[src/rtl/rr_arbiter16_if.sv]
// Request/grant bundle between the 16 requesters and the round-robin arbiter.
// The master side raises requests and done; the slave side (the arbiter) drives the grant.
interface rr_arbiter16_if;
  logic [15:0] req;
  logic        done;
  logic [3:0]  gnt_idx;
  logic        gnt_vld;
  logic [15:0] gnt;
  logic        tmo;

  modport master (
    output req,
    output done,
    input  gnt_idx,
    input  gnt_vld,
    input  gnt,
    input  tmo
  );

  modport slave (
    input  req,
    input  done,
    output gnt_idx,
    output gnt_vld,
    output gnt,
    output tmo
  );
endinterface

[src/rtl/rr_arbiter16.sv]
// Round-robin arbiter for one 16-way resource: grants one requester at a time,
// bounds each grant to MAX_HOLD cycles, and rotates priority after every release.
module rr_arbiter16 #(
  parameter int MAX_HOLD = 8
) (
  input  logic          clk,
  input  logic          rst,
  rr_arbiter16_if.slave arb
);

  typedef enum logic {IDLE, GRANT} state_t;

  localparam logic [7:0] HOLD_LAST = 8'(MAX_HOLD - 1);

  state_t      state_q, state_d;
  logic [3:0]  ptr_q, ptr_d;
  logic [7:0]  hcnt_q, hcnt_d;
  logic [3:0]  idx_q, idx_d;
  logic        vld_q, vld_d;
  logic [15:0] gnt_q, gnt_d;
  logic        tmo_q, tmo_d;

  logic        win_found;
  logic [3:0]  win_idx;
  logic [3:0]  cand;
  logic        hold_expired;
  logic        grant_release;

  // Scan starts at ptr and wraps, so the first hit is the highest-priority requester.
  always_comb begin
    win_found = 1'b0;
    win_idx   = ptr_q;
    cand      = '0;
    for (int k = 0; k < 16; k++) begin
      cand = ptr_q + 4'(k);
      if (!win_found && arb.req[cand]) begin
        win_found = 1'b1;
        win_idx   = cand;
      end
    end
  end

  assign hold_expired  = (hcnt_q == HOLD_LAST);
  assign grant_release = arb.done || !arb.req[idx_q] || hold_expired;

  always_comb begin
    state_d = state_q;
    ptr_d   = ptr_q;
    hcnt_d  = hcnt_q;
    idx_d   = idx_q;
    vld_d   = vld_q;
    gnt_d   = gnt_q;
    tmo_d   = 1'b0;
    case (state_q)
      IDLE: begin
        if (win_found) begin
          state_d = GRANT;
          idx_d   = win_idx;
          vld_d   = 1'b1;
          gnt_d   = 16'(1) << win_idx;
          hcnt_d  = 8'd0;
        end
      end
      GRANT: begin
        if (grant_release) begin
          state_d = IDLE;
          vld_d   = 1'b0;
          gnt_d   = 16'h0000;
          ptr_d   = idx_q + 4'd1;
          // A timeout only counts as forced when the grantee neither finished nor withdrew.
          tmo_d   = hold_expired && !arb.done && arb.req[idx_q];
        end else begin
          hcnt_d = hcnt_q + 8'd1;
        end
      end
      default: begin
        state_d = IDLE;
        vld_d   = 1'b0;
        gnt_d   = 16'h0000;
      end
    endcase
  end

  always_ff @(posedge clk) begin
    if (rst) begin
      state_q <= IDLE;
      ptr_q   <= 4'd0;
      hcnt_q  <= 8'd0;
      idx_q   <= 4'd0;
      vld_q   <= 1'b0;
      gnt_q   <= 16'h0000;
      tmo_q   <= 1'b0;
    end else begin
      state_q <= state_d;
      ptr_q   <= ptr_d;
      hcnt_q  <= hcnt_d;
      idx_q   <= idx_d;
      vld_q   <= vld_d;
      gnt_q   <= gnt_d;
      tmo_q   <= tmo_d;
    end
  end

  assign arb.gnt_idx = idx_q;
  assign arb.gnt_vld = vld_q;
  assign arb.gnt     = gnt_q;
  assign arb.tmo     = tmo_q;

endmodule

[src/flat_wrapper.sv]
// flat-port wrapper written by rule: the top's interface ports become plain ports
module rr_arbiter16_flat 
#(
  parameter int MAX_HOLD = 8
)
  (clk, rst, arb_req, arb_done, arb_gnt_idx, arb_gnt_vld, arb_gnt, arb_tmo);
  rr_arbiter16_if arb_i ();
  input  logic clk;
  input  logic rst;
  input wire logic [$bits(arb_i.req)-1:0] arb_req;
  input wire logic [$bits(arb_i.done)-1:0] arb_done;
  output wire logic [$bits(arb_i.gnt_idx)-1:0] arb_gnt_idx;
  output wire logic [$bits(arb_i.gnt_vld)-1:0] arb_gnt_vld;
  output wire logic [$bits(arb_i.gnt)-1:0] arb_gnt;
  output wire logic [$bits(arb_i.tmo)-1:0] arb_tmo;
  assign arb_i.req = arb_req;
  assign arb_i.done = arb_done;
  assign arb_gnt_idx = arb_i.gnt_idx;
  assign arb_gnt_vld = arb_i.gnt_vld;
  assign arb_gnt = arb_i.gnt;
  assign arb_tmo = arb_i.tmo;
  rr_arbiter16 #(.MAX_HOLD(MAX_HOLD)) u_core (.clk(clk), .rst(rst), .arb(arb_i));
endmodule
[config.mk]
export PLATFORM = asap7
export DESIGN_NAME = rr_arbiter16_flat
export DESIGN_NICKNAME = d
export VERILOG_FILES = /design/src/rtl/rr_arbiter16_if.sv /design/src/rtl/rr_arbiter16.sv /design/src/flat_wrapper.sv
export SDC_FILE = /design/constraint.sdc
export NUM_CORES = 1
export LEC_CHECK = 0
export ABC_AREA = 1
export BUFFER_PORTS_ARGS = -buffer_cell BUFx2_ASAP7_75t_R
export CAP_MARGIN = 20
export CORE_MARGIN = 1.2
export CORE_UTILIZATION = 42
export CORNER = BC
export CTS_BUF_LIST = BUFx8_ASAP7_75t_R
export CTS_CLUSTER_SIZE = 8
export DETAILED_ROUTE_END_ITERATION = 10
export SLEW_MARGIN = 10
export SYNTH_ARGS = -nofsm -noshare
export SYNTH_HDL_FRONTEND = slang
export SYNTH_SLANG_ARGS = --single-unit
[constraint.sdc]
# times in ps, capacitances in fF
create_clock -name clk -period 400 [get_ports clk]
set_clock_uncertainty 5 [all_clocks]
set_input_delay 60 -clock clk [delete_from_list [all_inputs] [get_ports clk]]
set_output_delay 60 -clock clk [all_outputs]
set_load 1 [all_outputs]
# --- Yosys cells after proc, flatten, opt, wreduce, memory -nomap -nowiden ---
# Cells that the tools add are included.
# Widths: inputs -> output; s select.
totals:
  register_bits: 35
  latchBits: 0
  mem_bits_rw: 0
  mem_bits_ro: 0
  in_bits: 19
  out_inout_bits: 22
  word_cells: 166
  memories: 0
op_classes:
  addsub: 17
  mul: 0
  n_div: 0
  order_cmp: 17
  eq_ne: 4
  shifts: 1
  muxes: 77
  n_bitwise: 2
  n_reduce_logical: 41
ops:
  columns: ["cell", "count"]
  rows:
  - ["$lt 4x5->1 const B", 17]
  - ["$bmux 1 s4", 17]
  - ["$mux 4", 15]
  - ["$mux 1", 37]
  - ["$add 4x4->4 const B", 8]
  - ["$mux 16", 2]
  - ["$pmux 16 s2", 1]
  - ["$logic_and 1x1->1", 17]
  - ["$logic_not 1->1", 17]
  - ["$add 4x3->4 const B", 4]
  - ["$mux 8", 2]
  - ["$pmux 8 s2", 1]
  - ["$shl 1x4->16 const A", 1]
  - ["$add 4x1->4 const B", 2]
  - ["$add 4x2->4 const B", 2]
  - ["$add 8x1->8 const B", 1]
  - ["$eq 8x3->1 const B", 1]
  - ["$reduce_and 2->1", 4]
  - ["$ne 2x2->1 const B", 2]
  - ["$pmux 1 s2", 2]
  - ["$reduce_or 3->1", 1]
  - ["$logic_or 1x1->1", 2]
  - ["$ne 2x1->1 const B", 1]
  - ["$not 1->1", 2]

# --- Longest topological paths before layout ---
# Gate-level depths: netlist of the first run.
logic_depth:
  word_depth: 51
  mapped_depth: 26
  mapped_depth_nobuf: 23

# --- Worst setup path before layout of the first run ---
# Ideal clock, no wire load.
synth_timing:
  kind: "flip-flop to flip-flop"
  from: "register u_core.ptr_q[2]"
  to: "register u_core.gnt_q[12], in the netlist u_core.arb.gnt[12]"
  setup_ps: 14.0
  arrival_time_ps: 385.5
  required_ps: 381.0
  slack_ps: -4.5
  stages_incl_launch_ff: 24
  n_path_buf: 1
  synth_period_minus_slack_ps: 404.5
  cell_sequence: "DFFHQNx1 > INVx2 > XOR2x2 > INVx3 > AOI21x1 > OAI21x1 > NAND2x2 > NAND3x2 > NOR3x2 > NAND3x2 > NOR3x2 > NAND3x2 > NOR2x2 > NAND2x2 > NOR2x2 > NAND2x2 > INVx2 > AO21x1 > INVx1 > AOI21x1 > BUFx6f > INVx6 > NAND3x1 > AOI21x1"
synth_via:
  elab_chain_len: 51
  word_cells_on_any_way: 113
  cone_classes: "add/sub: 15; eq/ne: 1; shift: 1; mux: 65; reduce/logical: 31"
synth_rtl:
  columns: ["item", "line_no", "rtl"]
  rows:
  - ["from (decl)", "rr_arbiter16.sv:16", "logic [3:0] ptr_q, ptr_d;"]
  - ["from (signal assigned)", "rr_arbiter16.sv:95", "ptr_q <= ptr_d;"]
  - ["branches (longest 51 deep; another with $add 4x1->4)", null, null]
  - ["to (signal assigned)", "rr_arbiter16.sv:99", "gnt_q <= gnt_d;"]
  - ["to (decl)", "rr_arbiter16.sv:20", "logic [15:0] gnt_q, gnt_d;"]
# Parallel ways; which one is timed is not known. The select of a mux whose other input is x is not followed.
# A chain may end at the register's enable or synchronous reset.

# --- Final worst setup path of the first run ---
layout_timing:
  from: "register u_core.ptr_q[1]"
  to: "register u_core.gnt_q[1], in the netlist u_core.arb.gnt[1]"
# The elaborated chain is that of the path after synthesis.

==> results of run 1 <==
## cells in the mapped netlist
library cell,number
AO22x1,4
XOR2x2,14
AND4x1,5
NAND3x2,4
BUFx6f,7
BUFx4f,1
NAND2x1,58
OAI21x1,50
XNOR2x2,2
OR5x1,3
AO22x2,1
OR2x2,4
INVx1,80
AND2x2,23
NOR2x2,11
INVx6,1
AOI21x1,60
AOI211x1,2
AO221x1,4
NOR3x2,3
AO21x1,21
OAI22x1,2
BUFx3,2
NAND2x2,13
NOR3x1,2
AND3x1,10
AO32x1,2
OA21x2,39
XNOR2x1,1
BUFx2,8
DFFHQNx1,35
BUFx12f,1
INVx5,1
NAND3x1,17
AOI22x1,2
INVx2,5
NOR2x1,70
INVx3,1
## state kept, by name, summed over array words and instances, names as in the netlist
register / cells
u_core.arb.gnt_vld: 1
u_core.arb.gnt: 16
u_core.hcnt_q: 8
u_core.ptr_q: 4
u_core.arb.gnt_idx: 4
u_core.arb.tmo: 1
u_core.state_q: 1
## path summary, 6_finish.rpt
kind / to / depth (start not counted) / slack (ps) / startpoint
setup / recovery: u_core.arb.gnt[1] / 22 / -11 / u_core.ptr_q[1]
hold / removal: u_core.hcnt_q[1] / 1 / 38 / u_core.hcnt_q[1]
setup reg to reg: u_core.arb.gnt[1] / 22 / -11 / u_core.ptr_q[1]
hold reg to reg: u_core.hcnt_q[1] / 1 / 38 / u_core.hcnt_q[1]
## power groups by stage
stage	Clock (uW)	Combinational [uW]	Sequential [uW]
detailed placement	0	1530	211
CTS	113	1590	207
floorplan	0	1230	198
global placement	0	1520	212
finish	112	1610	207
global route	117	1680	208
## cells in the final DEF, fill, tap and decap left out, types with 18 or more instances in the layout
cell type  instances
BUFx3             90
AO21x1            21
AND2x2            22
NAND2x1           53
OAI21x1           50
DFFHQNx1          34
NAND2x2           18
INVx1             79
BUFx2             40
OA21x2            39
NOR2x1            70
AOI21x1           60
## logic make-up after synthesis
kind of cell / Yosys count / share of synthesized area, %
AO/OA/AOI/OAI: 187 / 32.8
flip-flops: 35 / 15.9
XOR/XNOR: 17 / 4.27
buffers and inverters: 107 / 9.73
AND/OR/NAND/NOR: 223 / 37.2
## stage by stage
stage / setup TNS (ps) / setup slack (ps) / area, um2 / std cells
floorplan: 0 / 0.499 / 64.2 / 569
global placement: -140 / -11.1 / 76.4 / 773
detailed placement: -207 / -16.0 / 76.4 / 773
CTS: -180 / -12.1 / 78.7 / 788
global route: -465 / -29.8 / 79.4 / 793
finish: -148 / -11.3 / 79.4 / 793
## area by class of cell
type                    instances  share of cell area, %
well taps                      90                   3.30
inverters                      88                   5.21
clock buffers                   5                   1.10
flip-flops and latches         35                   12.9
clock inverters                 3                  0.239
multi-input cells             427                   61.0
repair inverters                1                  0.147
repair buffers                144                   16.2
## metal layers
metal  routed length [um]  global-route usage [%]  up-vias
M3                    740                    18.2      163
M7                      0                       0        -
M4                     78                    1.70       25
M6                      0                       0        0
M1                      -                       -     2119
M5                     12                   0.810        0
M2                    577                    18.7     2798
## what timing repair did
action                     CTS  global route
pin swaps                   20            13
resized for setup            9             6
setup endpoints to repair   16            22
gates cloned                 0             1
setup buffers                7             4
==> metrics.md, run 1 <==
| Metric | Value |
|---|---|
| Outcome | finished, violations left |
| Violated checks | setup timing |
| Critical Path Slowest Stage Cell | DFFHQNx1 |
| Ys Warns | 1 |
| Area share of the largest cell type after synthesis | 15.9% |
| Final setup fails | 17 |
| RSZ-0062 raised after global routing | true |
| Final Max Slew Viols | 0 |
| Final worst path period share | 103% |
| Clk pin slew, worst setup/hold paths | 12 ps |
| Sw Ratio | 52.4% |
| # rows | 45 |
| CTS buffer count | 5 |
| # IOs | 41 |
| Bufs and invs on worst path | 3 |
| PwrDens | 24300 mW/mm2 |
| HP Class | register to register |
| Seq cells post-synth | 35 |
| Share of cells above drive strength 1 | 40.5% |
| Mean Syn Cell Area | 0.113 um2 |
| Syn Std Cell Area | 64.1 um2 |
| Netlist cell types | 38 |
| Mapped Nets | 588 |
| Port Buffers | 40 |
| Critical Path Fanout Max | 8 |
| Worst IR Drop VDD | 0.00737 V |
| Core ar. | 150 um2 |
| # nets final | 721 |
| Setup Crit Path Kind | register to register |
| Htree depth | 2 |
| Final core occ | 53.1% |
| Vias/cell | 6.44 |
| Critical path, cell by cell | BUFx6f, XNOR2x2, BUFx3, OAI21x1, NAND2x1, NOR2x1, OAI21x1, NAND2x2, NOR3x2, NAND3x2, NOR3x2, NAND3x2, NOR2x2, NAND2x2, NOR2x2, NAND2x2, INVx2, AOI21x1, XOR2x2, NOR2x2, NAND3x1, AOI21x1 |
| Layout area overhead | 23.8% |
| Cell-internal power | 919 uW |
| WL final | 1410 um |
| Cells after Synth | 569 |
| Hold Fails Final Rpt | 0 |
| Starting Density | 42.9% |
| Die area | 218 um2 |
| Startpoint Class | register |
| DRC Markers | 0 |
| Leading area contributor after synthesis | DFFHQNx1 |
| Largest net degree at the start of global routing | 23 |
| FF+latch area | 10.2 um2 |
| WHS | 37.7 ps |
| Die Wd | 14.8 um |
| Worst path max stage delay | 45 ps |
| Final setup margin | -11.3 ps |
| Tot GR Track Use | 8.27% |
| Post-DP HPWL | 1220 um |
| Power share of the combinational group | 83.4% |
| Die Ht | 14.8 um |
| First-pass GRT wire length | 2330 um |
| Final antenna-violating net count | 0 |
| Setup crit end kind | register |
| Pre-Repair DR Iteration Count | 4 |
| Total number of vias | 5105 |
| CP delay by family, top | simple AND/OR/NAND/NOR gates |
| ANT cells | 0 |
| Initial DRC count | 53 |
| Critical path required time | 428 ps |
| Least-Margin Pin Slew | 104 ps |
| Drt wl/cell | 1.77 um |
| Routability Congestion | 0.571 |
| Max Freq | 2430 MHz |
| CTS Buffer Depth | 2 |
| CTS Root Cell | BUFx8 |
| Synth area leaders | DFFHQNx1 16%, AOI21x1 11%, NOR2x1 9.5% |
| Overall power | 1930 uW |
| Part of the Yosys area used for sequential elements | 15.9% |
| CTS tree | done |
| Crit path DAT | 439 ps |
| Clock power share | 5.8% |
| Slew margin rel. | 67.6% |
| Net switching power | 1010 uW |
| Fill count | 824 |
| Part of the power in registers | 10.7% |
| Vias in the first global route | 4912 |
| Max-Cap Viols | 0 |
| Later-pin clock latency in the skew report | 37 ps |
| Final min period | 411 ps |
| Leak | 0.0561 uW |
| Area of the multi-input gates | 48.4 um2 |
| Total grt overflow | 0 |
| Sink Count | 35 |
| Cts hold-fix bufs | 0 |
Note: power is estimated with default switching activity, not from simulation.
==> run 2: changes to the inputs <==
==> constraint.sdc (replaced) <==
# times in ps, capacitances in fF
create_clock -name clk -period 515 [get_ports clk]
set_clock_uncertainty 5 [all_clocks]
set_input_delay 77.25 -clock clk [delete_from_list [all_inputs] [get_ports clk]]
set_output_delay 77.25 -clock clk [all_outputs]
set_load 1 [all_outputs]
==> run 2 against run 1 <==
Setup slack improved by 57 ps. Count of clock-buffer cells in the layout increased by 2. The run now ends clean. Sequential power decreased by 21%. Critical endpoint is now u_core.arb.gnt[11]. Highest routed layer unchanged. Hold slack got worse by 0.21 ps. Clock power shrank 9%. Total power down 33%.
==> metrics.md, run 2 (synthesized netlist as in run 1, its figures left out) <==
| Metric | Value |
|---|---|
| Final setup margin | 46.0 ps |
| Crit path DAT | 487 ps |
| Net switching power | 716 uW |
| Vias/cell | 6.67 |
| Clk pin slew, worst setup/hold paths | 12 ps |
| Hold Fails Final Rpt | 0 |
| Final antenna-violating net count | 0 |
| Pre-Repair DR Iteration Count | 4 |
| Worst IR Drop VDD | 0.00498 V |
| Htree depth | 2 |
| Max reg flops | 16 |
| Total grt overflow | 0 |
| Layout area overhead | 8.09% |
| Cts hold-fix bufs | 0 |
| # nets final | 621 |
| Later-pin clock latency in the skew report | 37 ps |
| Vias in the first global route | 4455 |
| Core ar. | 150 um2 |
| Drt wl/cell | 1.90 um |
| Clock power share | 7.9% |
| Sw Ratio | 55.5% |
| Sink Count | 35 |
| DRC Markers | 0 |
| Critical Path Fanout Max | 12 |
| Outcome | complete, no violations |
| Routability Congestion | 0.568 |
| Most common cell after layout, fill and taps aside | INVx1 |
| Final Max Slew Viols | 0 |
| WL final | 1320 um |
| Least-Margin Pin Slew | 105 ps |
| RSZ-0062 raised after global routing | false |
| DRT M2 WL | 570 um |
| Share of cells above drive strength 1 | 29.0% |
| Die Ht | 14.8 um |
| Power share of the combinational group | 79.4% |
| Final worst path period share | 91.1% |
| Starting Density | 42.9% |
| DR WL M3 | 646 um |
| Fill count | 836 |
| HP Class | register to register |
| Final std cells w/o fill | 693 |
| Max-Cap Viols | 0 |
| # IOs | 41 |
| Leak | 0.0440 uW |
| Total number of vias | 4619 |
| CTS buffer count | 5 |
| Port Buffers | 40 |
| CTS Root Cell | BUFx8 |
| M4 wire len | 83 um |
| Tot GR Track Use | 7.71% |
| Final setup fails | 0 |
| Cell-internal power | 574 uW |
| First-pass GRT wire length | 2160 um |
| Setup Crit Path Kind | register to register |
| # rows | 45 |
| Post-CTS resize count | 0 |
| ANT cells | 0 |
| Fin Setup TNS | 0 ps |
| WHS | 37.5 ps |
| Final min period | 469 ps |
| Setup crit end kind | register |
| Post-Place Setup Slack | 43.0 ps |
| Die area | 218 um2 |
| Largest net degree at the start of global routing | 27 |
| Part of the power in registers | 12.7% |
| Initial DRC count | 71 |
| Post-DP HPWL | 1130 um |
| Slew margin rel. | 67.1% |
| CTS Buffer Depth | 2 |
| Die Wd | 14.8 um |
| CTS tree | done |
| Startpoint Class | register |
| Placed Cells | 685 |
| Most frequent cells in the layout | 80 x INVx1, 70 x NOR2x1, 60 x AOI21x1 |
| PwrDens | 18600 mW/mm2 |
| Post-CTS setup buffer count | 0 |
| Max Freq | 2130 MHz |
| Critical path required time | 533 ps |
-- run 2: cell type report --
cell class | count | area (um2) | area share (%)
clock buffer | 7 | 1.22 | 1.77
clock inverter | 1 | 0.0875 | 0.126
inverter | 88 | 4.08 | 5.89
multi-input combinational | 427 | 47.7 | 68.8
sequential | 35 | 10.2 | 14.7
tap | 90 | 2.62 | 3.79
timing repair buffer | 45 | 3.41 | 4.92
-- run 2: power groups by stage --
stage,logic [uW],registers (uW),clock network (uW)
final,1020,164,102
after global routing,1070,165,107
after CTS,1030,164,104
after detailed placement,1030,167,0
after global placement,1030,167,0
after floorplan,958,153,0
-- run 2: per-stage QoR --
| stage | area (um2) | total power [uW] | util [%] |
|---|---|---|---|
| 6_report | 69.3 | 1290 | 46.3 |
| 5_1_grt | 69.3 | 1340 | 46.3 |
| 4_1_cts | 69.3 | 1300 | 46.3 |
| 3_5_place_dp | 68.0 | 1200 | 45.5 |
| 3_3_place_gp | 68.0 | 1190 | 45.5 |
| 2_1_floorplan | 64.1 | 1110 | - |
-- run 2: final timing paths --
path | start | end | slack, ps | cells after the start
max reg2reg | u_core.ptr_q[1] | u_core.arb.gnt[11] | 46 | 20
min reg2reg | u_core.hcnt_q[1] | u_core.hcnt_q[1] | 37 | 1
max | u_core.ptr_q[1] | u_core.arb.gnt[11] | 46 | 20
min | u_core.hcnt_q[1] | u_core.hcnt_q[1] | 37 | 1
-- run 2: critical path: stages, from the launching register on --
cell,delay (ps)
DFFHQNx1,54
INVx1,52
OA21x2,29
OR2x2,31
AND2x2,24
OAI21x1,16
NAND2x2,16
NOR3x2,16
NAND3x2,18
NOR3x2,16
NAND3x2,20
NOR2x2,16
NAND2x2,15
NOR2x2,12
NAND2x2,13
OA21x2,18
OAI21x1,9
AOI21x1,19
BUFx3,27
NAND3x1,10
AOI21x1,10
-- run 2: metal layers --
metal	vias to the layer above	share of wire (%)	GRT usage, %
M1	1923	-	-
M2	2511	43	18.6
M3	167	49	15.7
M4	18	6.3	1.75
M5	0	1.2	0.925
M6	0	0	0
M7	-	0	0
==> run 3: changes to the inputs <==
--- a/config.mk
+++ b/config.mk
@@ -5,7 +5,6 @@
 export SDC_FILE = /design/constraint.sdc
 export NUM_CORES = 1
 export LEC_CHECK = 0
-export ABC_AREA = 1
 export BUFFER_PORTS_ARGS = -buffer_cell BUFx2_ASAP7_75t_R
 export CAP_MARGIN = 20
 export CORE_MARGIN = 1.2
==> run 3 against run 2 <==
Via count increased by 12%. Critical path depth down 7. Utilization is 0.93 points higher. Sequential power grew 10%. Hold slack gained 1.4 ps. Count of clock-buffer cells in the layout down 2.
==> metrics.md, run 3 <==
| Metric | Value |
|---|---|
| Worst path max stage delay | 71 ps |
| Mean Syn Cell Area | 0.110 um2 |
| # nets final | 572 |
| WL final | 1440 um |
| Outcome | complete, no violations |
| Setup Crit Path Kind | register to register |
| Cells after Synth | 526 |
| Post-DP HPWL | 1160 um |
| Post-CTS setup buffer count | 0 |
| Clk pin slew, worst setup/hold paths | 12 ps |
| First-pass GRT wire length | 2270 um |
| FF-to-FF path depth | 13 |
| Post-CTS resize count | 0 |
| Initial DRC count | 180 |
| Main synth FF type | DFFHQNx1 |
| WHS | 38.9 ps |
| DRC Markers | 0 |
| ANT cells | 0 |
| Max reg flops | 16 |
| RSZ-0062 raised after global routing | false |
| FF-to-FF setup slack | 56 ps |
| Least-Margin Pin Slew | 128 ps |
| Critical Path Slowest Stage Cell | DFFHQNx2 |
| CTS Buffer Depth | 2 |
| Critical Path Start | u_core.ptr_q[1] |
| Die Wd | 14.1 um |
| Final antenna-violating net count | 0 |
| Net switching power | 548 uW |
| CP endpoint | u_core.arb.gnt[4] |
| Cell-internal power | 602 uW |
| Final core occ | 47.3% |
| Part of the power in registers | 15.7% |
| PwrDens | 18400 mW/mm2 |
| CTS buffer count | 5 |
| Leading area contributor after synthesis | DFFHQNx1 |
| Largest net degree at the start of global routing | 42 |
| Critical path, cell by cell | BUFx6f, NAND2x1, OA211x2, OA33x2, AND4x1, OA21x2, AND4x2, AND4x2, OR5x1, AOI211x1, XNOR2x2, AND3x1, AO32x1 |
| Max Freq | 2180 MHz |
| Cts hold-fix bufs | 0 |
| Mapped Nets | 545 |
| Starting Density | 43.7% |
| Startpoint Class | register |
| # rows | 42 |
| Setup crit end kind | register |
| Vias/cell | 8.12 |
| Later-pin clock latency in the skew report | 36 ps |
| Port Buffers | 40 |
| Crit path DAT | 482 ps |
| HP Class | register to register |
| Final Max Slew Viols | 0 |
| Ys Warns | 1 |
| Reg-to-reg endpoint | u_core.arb.gnt[4] |
| Core ar. | 132 um2 |
| Vias in the first global route | 4619 |
| # IOs | 41 |
| Slew margin rel. | 59.9% |
| Routability Congestion | 0.611 |
| Commonest cells in the synthesized netlist | 61 x OA211x2, 60 x INVx1, 54 x NAND2x1, 44 x OR3x1, 35 x DFFHQNx1 |
| Share of cells above drive strength 1 | 38.3% |
| Area share of the largest cell type after synthesis | 17.6% |
| Htree depth | 2 |
| Pre-Repair DR Iteration Count | 4 |
| Worst IR Drop VDD | 0.00357 V |
| Part of the Yosys area used for sequential elements | 17.6% |
| Final min period | 459 ps |
| Hold Fails Final Rpt | 0 |
| Fin area | 62.5 um2 |
| Power share of the combinational group | 76.9% |
| Die Ht | 14.1 um |
| Leak | 0.0417 uW |
| Syn Std Cell Area | 57.8 um2 |
| Die area | 200 um2 |
| Fin Setup TNS | 0 ps |
| Total number of vias | 5183 |
| Reg-to-Reg Start | u_core.ptr_q[1] |
| Seq cells post-synth | 35 |
| Critical path required time | 538 ps |
| Area after DPL | 61.5 um2 |
| Layout area overhead | 8.12% |
| Sink Count | 35 |
| Final worst path period share | 89.2% |
| Fraction of registers with async set/reset | 0% |
| CTS tree | done |
| Overall power | 1150 uW |
| Max-Cap Viols | 0 |
| Total grt overflow | 0 |
| Clock power share | 7.3% |
| Synth area leaders | DFFHQNx1 18%, OA211x2 12%, NAND2x1 8.2% |
| Tot GR Track Use | 8.81% |
| Most common cell in the synthesized netlist | OA211x2 |
| Netlist cell types | 40 |
| Most frequent cells in the layout | 61 x INVx1, 61 x OA211x2, 54 x NAND2x1 |
| Drt wl/cell | 2.26 um |
| Sw Ratio | 47.6% |
| Most Frequent Cell on Critical Path | AND4x2 |
| Critical Path Fanout Max | 41 |
| CTS Root Cell | BUFx8 |
| Final setup fails | 0 |
-- run 3: how the worst min path moves through the flow --
| stage | from | endpoint | slack [ps] | cells past startpoint |
|---|---|---|---|---|
| after CTS | u_core.arb.gnt[3] | u_core.arb.gnt[3] | 39 | 2 |
| after detailed placement | u_core.arb.gnt[3] | u_core.arb.gnt[3] | 38 | 2 |
| final | u_core.arb.gnt[3] | u_core.arb.gnt[3] | 39 | 2 |
| after floorplan | u_core.state_q | u_core.arb.tmo | 38 | 2 |
| after global placement | u_core.arb.gnt[2] | u_core.arb.gnt[2] | 38 | 2 |
| after global routing | u_core.arb.gnt[9] | u_core.arb.gnt[9] | 40 | 2 |
-- run 3: final cells by class --
cell class / instances / area [um2]
sequential: 35 / 10.2
clock inverter: 3 / 0.190
tap: 84 / 2.45
multi-input combinational: 405 / 42.6
fill: 736 / 69.7
timing repair buffer: 45 / 3.47
inverter: 61 / 2.70
clock buffer: 5 / 0.875
-- run 3: per-stage QoR --
step,instances,setup slack [ps]
3_3_place_gp,630,71.3
5_1_grt,638,48.1
4_1_cts,638,71.6
3_5_place_dp,630,68.0
2_1_floorplan,526,140
6_report,638,55.9
-- run 3: per-layer routing --
metal,vias to the layer above,GRT usage [%],wire length (um)
M1,1995,-,-
M2,2819,21.1,571
M3,332,17.5,702
M4,37,2.00,133
M5,0,1.96,36
M6,0,0,0
M7,-,0,0
-- run 3: worst max-delay path: cells and delay by family, from the launching register on --
family	cells	cell delay, ps
DFF	1	71
buffers and inverters	1	34
xor gates and xnor gates	1	30
and+or+nand+nor	6	183
AOI/OAI and AO/OA	5	106
-- run 3: power by group through the flow --
stage / sequential [uW] / clock [uW] / combinational, uW
6_report: 181 / 84.4 / 885
5_1_grt: 183 / 88.6 / 921
4_1_cts: 181 / 84.8 / 881
3_5_place_dp: 184 / 0 / 879
3_3_place_gp: 184 / 0 / 876
2_1_floorplan: 161 / 0 / 796
-- run 3: cells by family after synthesis --
logic type	share of synthesized area (%)
AOI/OAI and AO/OA	37.4
and+or+nand+nor	31.6
xor gates and xnor gates	4.71
DFF	17.6
buffers and inverters	8.65
